$ cat config.mk
export PLATFORM = asap7
export DESIGN_NAME = instr_fetch_queue
export DESIGN_NICKNAME = d
export VERILOG_FILES = /design/src/rtl/instr_fetch_queue.sv
export SDC_FILE = /design/constraint.sdc
export NUM_CORES = 1
export LEC_CHECK = 0
export ABC_AREA = 1
export BUFFER_PORTS_ARGS = -buffer_cell BUFx2_ASAP7_75t_R
export CELL_PAD_IN_SITES_DETAIL_PLACEMENT = 0
export CELL_PAD_IN_SITES_GLOBAL_PLACEMENT = 1
export CORE_ASPECT_RATIO = 0.7
export CORE_MARGIN = 1
export CORE_UTILIZATION = 44
export CORNER = BC
export CTS_BUF_LIST = BUFx4_ASAP7_75t_R
export CTS_CLUSTER_DIAMETER = 5
export DETAILED_ROUTE_END_ITERATION = 10
export PLACE_DENSITY_LB_ADDON = 0.05
export SLEW_MARGIN = 20
export SYNTH_ARGS = -nofsm -noshare
export SYNTH_HDL_FRONTEND = slang
export SYNTH_SLANG_ARGS = --single-unit
export TNS_END_PERCENT = 1
$ cat constraint.sdc
# times in ps, capacitances in fF
create_clock -name clk -period 210 [get_ports clk]
set_clock_uncertainty 5 [all_clocks]
set_input_delay 10.5 -clock clk [delete_from_list [all_inputs] [get_ports clk]]
set_output_delay 10.5 -clock clk [all_outputs]
set_load 0.5 [all_outputs]
$ cat src/rtl/instr_fetch_queue.sv
// Purpose: in-order circular FIFO of (pc, instr) pairs between fetch and decode, discarded on PC redirect.
// Latency: a pushed pair is visible at the head one cycle after its push edge; there is no bypass.
// Backpressure: in_ready drops at full, fetch_stall rises one slot early; both are derived from registered count only.
module instr_fetch_queue #(
  parameter int PC_WIDTH   = 32,
  parameter int DATA_WIDTH = 32,
  parameter int DEPTH      = 4
) (
  input  logic                     clk,
  input  logic                     rst,
  input  logic                     flush,
  input  logic                     in_valid,
  input  logic [PC_WIDTH-1:0]      in_pc,
  input  logic [DATA_WIDTH-1:0]    in_instr,
  output logic                     in_ready,
  output logic                     fetch_stall,
  output logic                     out_valid,
  output logic [PC_WIDTH-1:0]      out_pc,
  output logic [DATA_WIDTH-1:0]    out_instr,
  input  logic                     out_ready,
  output logic [$clog2(DEPTH):0]   count
);

  localparam int PW = $clog2(DEPTH);
  localparam int CW = PW + 1;
  localparam logic [CW-1:0] FULL_CNT   = CW'(DEPTH);
  localparam logic [CW-1:0] ALMOST_CNT = CW'(DEPTH - 1);

  logic [PC_WIDTH-1:0]   pc_mem    [DEPTH];
  logic [DATA_WIDTH-1:0] instr_mem [DEPTH];
  logic [PW-1:0]         wr_ptr;
  logic [PW-1:0]         rd_ptr;
  logic                  push;
  logic                  pop;

  // Handshake and status decode; flush masks both sides so a redirect cycle moves nothing.
  always_comb begin
    in_ready    = (count != FULL_CNT);
    fetch_stall = (count >= ALMOST_CNT);
    out_valid   = (count != '0) && !flush;
    out_pc      = pc_mem[rd_ptr];
    out_instr   = instr_mem[rd_ptr];
    push        = in_valid && in_ready && !flush;
    pop         = out_valid && out_ready;
  end

  // Pointer and occupancy update; reset beats flush, flush beats push/pop.
  always_ff @(posedge clk) begin
    if (rst) begin
      wr_ptr <= '0;
      rd_ptr <= '0;
      count  <= '0;
    end else if (flush) begin
      wr_ptr <= '0;
      rd_ptr <= '0;
      count  <= '0;
    end else begin
      if (push) wr_ptr <= wr_ptr + PW'(1);
      if (pop)  rd_ptr <= rd_ptr + PW'(1);
      if (push && !pop)      count <= count + CW'(1);
      else if (pop && !push) count <= count - CW'(1);
    end
  end

  // Entry storage; cleared on reset, left stale (but unreachable) on flush.
  always_ff @(posedge clk) begin
    if (rst) begin
      for (int i = 0; i < DEPTH; i++) begin
        pc_mem[i]    <= '0;
        instr_mem[i] <= '0;
      end
    end else if (push) begin
      pc_mem[wr_ptr]    <= in_pc;
      instr_mem[wr_ptr] <= in_instr;
    end
  end

endmodule

==> flow_summary.yaml, run 1 <==
run_status:
  outcome: "finished, violations left"
  violations: "setup timing"
floorplanning:
  die_y_um: 18.2
  start_util: 0.449
  row_count: 59
  design.core.area_um2: 368
  top_level_ports: 139
  die_area_um2: 459
  fp.dieW_um: 25.2
power_and_ir_drop:
  p_seq_frac: 0.502
  combinationalPowerShare: 0.131
  p_clk_frac: 0.367
  power.internal_w: 0.00296
  ir_worst_vdd_uv: 4820
  p_total_w: 0.00394
  power_leakage_nw: 135
  p_sw_frac: 0.250
  power.density_nw_per_um2: 18400
  switching_power_w: 0.000986
logic_synthesis:
  synthTopCellsByArea: "DFFHQNx1 47%, AO21x1 17%, OAI22x1 17%"
  synth_seq_cells: 265
  synth_nets: 1262
  synth-seq-area-share: 0.467
  syn_area_um2: 165
  synth_common_cells: "322 x AO21x1, 265 x DFFHQNx1, 192 x OAI22x1"
  synth_top_area_share: 0.467
  syn_inst: 1193
  ys.flop_type: "DFFHQNx1"
  yosysMostFrequentCell: "AO21x1"
  yosysWarnings: 1
  avgSynthCellArea_um2: 0.139
  async_flop_share: 0
  synth_top_cell_by_area: "DFFHQNx1"
  ys_types: 22
worst_setup_path:
  r2r-start: "count[1]"
  worstSetupPathType: "reg2out"
  crit_arrival_ps: 227
  cp-end-kind: "output pin"
  crit_fanout: 12
  critPathRequiredTime_ps: 195
  cp-start-kind: "flip-flop"
detailed_routing:
  vias: 13200
  drc: 0
  wl_m3_um: 1900
  ant_nets: 0
  wl_um: 4280
  wl_per_cell_um: 2.32
  first_pass_iters: 4
  viasPerCell: 7.14
  drt-initial-drc-count: 180
  wl_m4_um: 365
  wl_m2_um: 1880
clock_tree:
  clock_latency_ps: 71
  cts_tree: "done"
  htreeDepth: 2
  cts_buffers: 46
  clock_sinks: 265
  clk_path_buf_depth: 3
  clkTransAtPathRegs_ps: 14
  cts-root-buf: "BUFx4"
timing:
  fmax_ghz: 4.12
  fin_ws_ps: -32.9
  drv_slew: 0
  fin_crit_ps: 243
  max-slew-margin-rel: 0.655
  setup-violations-final: 79
  fin_crit_sh: 1.16
  finalHoldWorstSlack_ps: 4.42
  rsz0062_at_grt: "true"
  worst_slew_pin_slew_ps: 111
  hold_viol: 0
global_route:
  grt_use_total: 0.109
  gr-total-overflow: 0
  grt_pass1_vias: 12200
  grt_pass1_wl_um: 6370
  grt_max_degree: 50
cells_and_area:
  final_nets: 1772
  area_growth_pct: 29.5
  n_antenna_cell: 0
  drive_gt1_frac: 0.378
  fill_cells: 1980
  finalNonFillerCells: 1848
placement:
  place_congestion: 0.546
  place_inst: 1409
  hpwl_um: 2330
  port_buffers: 138
flow_run:
  cap_violations: 0
hold_path:
  worstHoldStart: "in_instr[4]"
  min_path_type: "in2reg"
==> area by class of cell <==
type,count,area (um^2),area share
flip-flops and latches,265,77.3,0.361
repair inverters,2,0.190,0.000885
inverters,144,6.47,0.0302
repair buffers,555,47.3,0.221
multi-input cells,689,72.4,0.338
clock buffers,64,6.53,0.0305
clock inverters,11,0.685,0.00320
well taps,118,3.44,0.0161
==> critical path, stage by stage (launching register included) <==
cell and delay [ps]:
DFFHQNx2 42, BUFx6f 21, INVx8 11, BUFx12f 18, AO21x1 16, AO21x1 17, NAND2x1 12, BUFx3 15
==> metal layers <==
metal | global-route usage | up-vias | share of wire
M1 | - | 5112 | -
M6 | 0 | 0 | 0
M5 | 0.0253 | 0 | 0.032
M3 | 0.206 | 740 | 0.44
M7 | 0 | - | 0
M2 | 0.276 | 7191 | 0.44
M4 | 0.0254 | 152 | 0.085
==> metrics by stage <==
step           TNS, ps  cell area, um^2  utilization  setup slack (ps)
2_1_floorplan        0              165            -              8.45
3_3_place_gp         0              178        0.482              1.83
3_5_place_dp     -3.59              178        0.482            -0.772
4_1_cts          -2009              210        0.569             -34.1
5_1_grt          -2982              214        0.582             -44.4
6_report         -1971              214        0.582             -32.9
==> what timing repair did <==
item / 4_1_cts / 5_1_grt
setup buffers: 4 / 0
gates cloned: 8 / 5
gates resized for setup: 27 / 23
endpoints found under the hold margin: 265 / 38
pin swaps: 13 / 18
setup endpoints to repair: 77 / 193
hold buffers: 302 / 45
==> sequential cells by signal (all words and copies together), names as in the netlist, named ones only <==
signal and flops:
pc_mem 128, rd_ptr 2, instr_mem 128, wr_ptr 2, count 3
==> logic make-up (layout without fill, tap and decap cells) <==
family / count (synthesis) / count (layout) / share of synthesized area
compound gates: 528 / 528 / 0.349
simple gates: 161 / 161 / 0.0870
flops: 265 / 265 / 0.467
buf+inv: 239 / 776 / 0.0966
==> layout by cell type (no fill, tap or decap) <==
cell / synthesis / layout
INVx8: 0 / 1
INVx1: 142 / 139
INVx3: 1 / 1
DFFHQNx2: 0 / 2
BUFx4f: 6 / 4
DFFHQNx1: 265 / 263
BUFx3: 12 / 28
OR4x2: 0 / 1
BUFx16f: 0 / 4
BUFx2: 65 / 477
NAND2x1: 72 / 70
OA21x2: 2 / 2
AND3x1: 2 / 2
AOI211x1: 1 / 1
AND2x2: 5 / 5
AOI21x1: 4 / 4
BUFx4: 0 / 66
NOR2x2: 1 / 1
NOR2x1: 75 / 75
BUFx10: 0 / 2
BUFx12f: 12 / 6
INVx4: 0 / 1
OAI22x1: 192 / 192
BUFx24: 0 / 5
AO21x1: 322 / 322
AND4x1: 1 / 1
INVx2: 1 / 13
OAI21x1: 7 / 7
BUFx6f: 0 / 27
NAND2x2: 4 / 6
INVx5: 0 / 2
==> power groups by stage <==
stage	combinational [W]	sequential [W]	clock, W
2_1_floorplan	0.000258	0.00204	0
3_3_place_gp	0.000368	0.00204	0
3_5_place_dp	0.000367	0.00204	0
4_1_cts	0.000492	0.00198	0.00146
5_1_grt	0.000538	0.00198	0.00153
6_report	0.000516	0.00198	0.00145
==> final timing paths <==
kind | end | slack (ps) | cells past startpoint
hold reg to reg | instr_mem[0][4] | 29 | 1
hold / removal | instr_mem[2][4] | 4 | 7
setup / recovery | out_pc[22] | -33 | 7
setup reg to reg | pc_mem[2][30] | -5 | 7
Power figures use the tool's default switching activity.
==> run 2: changes to the inputs <==
CORE_ASPECT_RATIO = 1.4   (was 0.7)
==> flow_summary.yaml, run 2 (synthesis gave the netlist of run 1 again) <==
floorplanning:
  row_count: 84
  design.core.area_um2: 371
  start_util: 0.446
  top_level_ports: 139
  fp.dieW_um: 18.4
  die_area_um2: 459
  die_y_um: 24.9
detailed_routing:
  wl_um: 4220
  drc: 0
  viasPerCell: 6.79
  vias: 13000
  ant_nets: 0
  wl_per_cell_um: 2.21
  drt-initial-drc-count: 194
  first_pass_iters: 4
clock_tree:
  cts-root-buf: "BUFx4"
  clkTransAtPathRegs_ps: 13
  clk_path_buf_depth: 3
  cts_tree: "done"
  clock_latency_ps: 72
  cts_buffers: 45
  clock_sinks: 265
  htreeDepth: 2
global_route:
  grt_pass1_vias: 12300
  gr-total-overflow: 0
  m4_usage: 0.0255
  grt_max_degree: 65
  grt-busiest-layer: "M2"
  grt_pass1_wl_um: 6410
  grtUsagem3: 0.234
  grtUsagem2: 0.244
  grt_use_total: 0.109
timing:
  drv_slew: 0
  setup-violations-final: 71
  max-slew-margin-rel: 0.790
  rsz0062_at_grt: "true"
  worst_slew_pin_slew_ps: 67.3
  fin_crit_ps: 246
  fmax_ghz: 4.06
  fin_crit_sh: 1.17
  hold_viol: 0
  fin_ws_ps: -36.2
  fin_setup_tns_ps: -2086
worst_setup_path:
  crit_fanout: 24
  r2r_slack_ps: -6
  crit_arrival_ps: 231
  reg2reg_depth: 8
  worstSetupPathType: "reg2out"
  critPathRequiredTime_ps: 195
  cp-end-kind: "output pin"
  r2r-end: "instr_mem[1][30]"
  cp-start-kind: "flip-flop"
  r2r-start: "count[0]"
  crit_end: "out_instr[20]"
cells_and_area:
  n_antenna_cell: 0
  reg.largest.list: "instr_mem (128), pc_mem (128), count (3)"
  drive_gt1_frac: 0.383
  final_cell_mix: "512 x BUFx2, 322 x AO21x1, 263 x DFFHQNx1, 192 x OAI22x1, 139 x INVx1"
  fin_area_um2: 215
  area_growth_pct: 30.2
  final_nets: 1790
  final_common_cell: "BUFx2"
hold_path:
  min_path_type: "in2reg"
power_and_ir_drop:
  power_leakage_nw: 134
  power.density_nw_per_um2: 18100
  ir_worst_vdd_uv: 9300
run_status:
  violations: "setup timing"
  outcome: "finished, violations left"
flow_run:
  cap_violations: 0
placement:
  hpwl_um: 2270
  port_buffers: 138
  placed_cell_area_um2: 177
  place_congestion: 0.523
==> run 2: changes by cell type in the layout (fill, tap and decap cells not counted), moves of 4 or more <==
cell / change
BUFx4f: -4
BUFx6f: -8
BUFx2: +35
BUFx3: -5
INVx2: -6
==> run 2: where the power goes <==
part / internal (W) / total (W) / switching [W]
clock network: 0.000718 / 0.00140 / 0.000686
logic: 0.000264 / 0.000507 / 0.000243
registers: 0.00195 / 0.00198 / 0.0000270
total: 0.00294 / 0.00389 / 0.000956
==> run 2: routing by layer <==
layer  up-vias  wire (um)
M7           -          0
M6           0          0
M5           0        103
M4         116        312
M3         599       2180
M2        7132       1630
M1        5144          -
==> run 2: critical path, cell delays in order, from the launching register on <==
cell,delay [ps]
DFFHQNx2,42
BUFx6f,20
INVx6,11
BUFx12f,17
AO21x1,20
AO21x1,18
NAND2x1,8
BUFx2,13
==> run 2: how the worst min path moves through the flow <==
stage / endpoint / cells after the start / slack (ps) / from
after floorplan: instr_mem[3][19] / 2 / 16 / in_instr[19]
after global placement: instr_mem[0][27] / 1 / 29 / instr_mem[0][27]
after detailed placement: instr_mem[1][2] / 1 / 29 / instr_mem[1][2]
after CTS: instr_mem[0][9] / 3 / -44 / in_instr[9]
after global routing: wr_ptr[0] / 7 / 2 / in_valid
final: wr_ptr[0] / 7 / 7 / in_valid
==> run 2: final cells by class <==
cell class / instances / area, um^2
inverters: 144 / 6.46
repair buffers: 575 / 47.5
fillers: 2055 / 156
clock buffers: 63 / 6.43
clock inverters: 7 / 0.437
flip-flops and latches: 265 / 77.3
well taps: 168 / 4.90
multi-input cells: 689 / 72.4
repair inverters: 1 / 0.102
==> run 2: what timing repair did <==
item | 4_1_cts | 5_1_grt
pin swaps | 16 | 15
setup buffers | 6 | 0
gates resized for setup | 32 | 12
hold endpoints to repair | 265 | 59
endpoints found under the setup margin | 64 | 101
cloned | 11 | 1
hold buffers | 308 | 72
==> run 2: through the flow <==
stage / setup slack, ps / power (W) / hold WS [ps] / instances / utilization
after floorplan: 8.45 / 0.00230 / 15.9 / 1193 / -
after global placement: 12.7 / 0.00240 / 29.0 / 1445 / 0.477
after detailed placement: 10.9 / 0.00240 / 29.2 / 1445 / 0.477
after CTS: -34.3 / 0.00388 / -43.9 / 1840 / 0.566
after global routing: -44.4 / 0.00400 / 2.38 / 1912 / 0.581
final: -36.2 / 0.00389 / 6.90 / 1912 / 0.581
==> run 3: changes to the inputs <==
CORE_UTILIZATION = 49   (was 44)
clock period = 280 ps   (was 210 ps; I/O delays follow)
==> flow_summary.yaml, run 3 (synthesis gave the netlist of run 1 again) <==
worst_setup_path:
  cp-start-kind: "flip-flop"
  crit_arrival_ps: 258
  crit_fanout: 50
  reg2reg_depth: 9
  r2r_slack_ps: 36
  critPathRequiredTime_ps: 261
  r2r-end: "pc_mem[3][24]"
  worstSetupPathType: "reg2out"
  r2r-start: "count[0]"
  cp-end-kind: "output pin"
cells_and_area:
  reg.largest.list: "instr_mem (128), pc_mem (128), count (3)"
  final_nets: 1769
  n_antenna_cell: 0
  final_cell_mix: "526 x BUFx2, 322 x AO21x1, 264 x DFFHQNx1, 192 x OAI22x1, 140 x INVx1"
  fill_cells: 1891
  fin_area_um2: 209
  final_common_cell: "BUFx2"
  drive_gt1_frac: 0.374
  area_growth_pct: 26.4
run_status:
  outcome: "completed"
detailed_routing:
  vias: 12800
  drt-initial-drc-count: 166
  first_pass_iters: 4
  wl_um: 3840
  wl_m4_um: 297
  wl_per_cell_um: 2.04
  viasPerCell: 6.80
  drc: 0
  wl_m3_um: 1920
  wl_m2_um: 1510
  ant_nets: 0
power_and_ir_drop:
  p_seq_frac: 0.522
  power.internal_w: 0.00215
  power_leakage_nw: 123
  p_sw_frac: 0.246
  switching_power_w: 0.000701
  combinationalPowerShare: 0.127
  power.density_nw_per_um2: 13600
  ir_worst_vdd_uv: 4630
  p_clk_frac: 0.351
timing:
  rsz0062_at_grt: "true"
  fin_crit_sh: 0.990
  finalHoldWorstSlack_ps: 2.97
  worst_slew_pin_slew_ps: 120
  hold_viol: 0
  fin_crit_ps: 277
  drv_slew: 0
  fin_ws_ps: 2.71
  setup-violations-final: 0
  max-slew-margin-rel: 0.626
  fmax_ghz: 3.61
  fin_setup_tns_ps: 0
hold_path:
  hold_depth: 7
  worstHoldStart: "in_pc[15]"
  min_path_type: "in2reg"
  whs_endpoint: "pc_mem[2][15]"
placement:
  placed_cell_area_um2: 174
  port_buffers: 138
  hpwl_um: 2080
  dp_slack_ps: 50.8
  place_congestion: 0.530
floorplanning:
  row_count: 80
  start_util: 0.494
  die_y_um: 23.7
  design.core.area_um2: 335
  fp.dieW_um: 17.5
  top_level_ports: 139
  die_area_um2: 416
clock_tree:
  cts_buffers: 44
  cts-root-buf: "BUFx4"
  cts_tree: "done"
  clock_latency_ps: 71
  htreeDepth: 2
  clkTransAtPathRegs_ps: 14
  clk_path_buf_depth: 3
  clock_sinks: 265
global_route:
  grt_max_degree: 77
  grt_pass1_vias: 12000
  gr-total-overflow: 0
  grt_use_total: 0.108
  grt_pass1_wl_um: 5890
flow_run:
  cap_violations: 0
-- run 3: what timing repair did --
item | in CTS | in global routing
setup endpoints to repair | 38 | 50
pin swaps | 0 | 0
setup buffers | 0 | 0
resized for setup | 2 | 6
hold buffers | 300 | 88
endpoints found under the hold margin | 265 | 73
-- run 3: layout make-up --
type | count | area [um^2] | share of cell area
clock buffers | 58 | 5.92 | 0.0283
clock inverters | 9 | 0.525 | 0.00251
inverters | 144 | 6.40 | 0.0306
multi-input cells | 689 | 72.4 | 0.346
flip-flops and latches | 265 | 77.3 | 0.369
well taps | 160 | 4.67 | 0.0223
repair buffers | 556 | 42.0 | 0.201
-- run 3: how the worst max path moves through the flow --
stage | start | end | slack, ps
2_1_floorplan | count[0] | instr_mem[1][0] | 78
3_3_place_gp | count[0] | pc_mem[0][24] | 53
3_5_place_dp | count[0] | pc_mem[0][25] | 51
4_1_cts | flip-flop | out_pc[14] | 1
5_1_grt | flip-flop | out_instr[14] | -3
6_report | flip-flop | out_instr[6] | 3
-- run 3: critical path, stage by stage, from the launching register on --
cell	delay [ps]
DFFHQNx2	54
BUFx4	43
AO21x1	28
AO21x1	17
NAND2x1	9
BUFx2	13
-- run 3: power by group through the flow --
stage	registers [W]	clock network (W)	logic, W
after floorplan	0.00153	0	0.000193
after global placement	0.00153	0	0.000257
after detailed placement	0.00153	0	0.000257
after CTS	0.00149	0.00101	0.000338
after global routing	0.00149	0.00106	0.000380
final	0.00149	0.00100	0.000363
-- run 3: per-stage QoR --
step           total power (W)  utilization  cells
3_5_place_dp           0.00179        0.521   1426
2_1_floorplan          0.00172            -   1193
4_1_cts                0.00284        0.605   1793
6_report               0.00285        0.625   1881
3_3_place_gp           0.00179        0.521   1426
5_1_grt                0.00293        0.625   1881
-- run 3: per-layer routing --
metal | vias to the layer above | share of wire | global-route usage
M7 | - | 0 | 0
M6 | 0 | 0 | 0
M5 | 0 | 0.030 | 0.0247
M4 | 112 | 0.077 | 0.0265
M3 | 563 | 0.50 | 0.229
M2 | 7009 | 0.39 | 0.246
M1 | 5100 | - | -
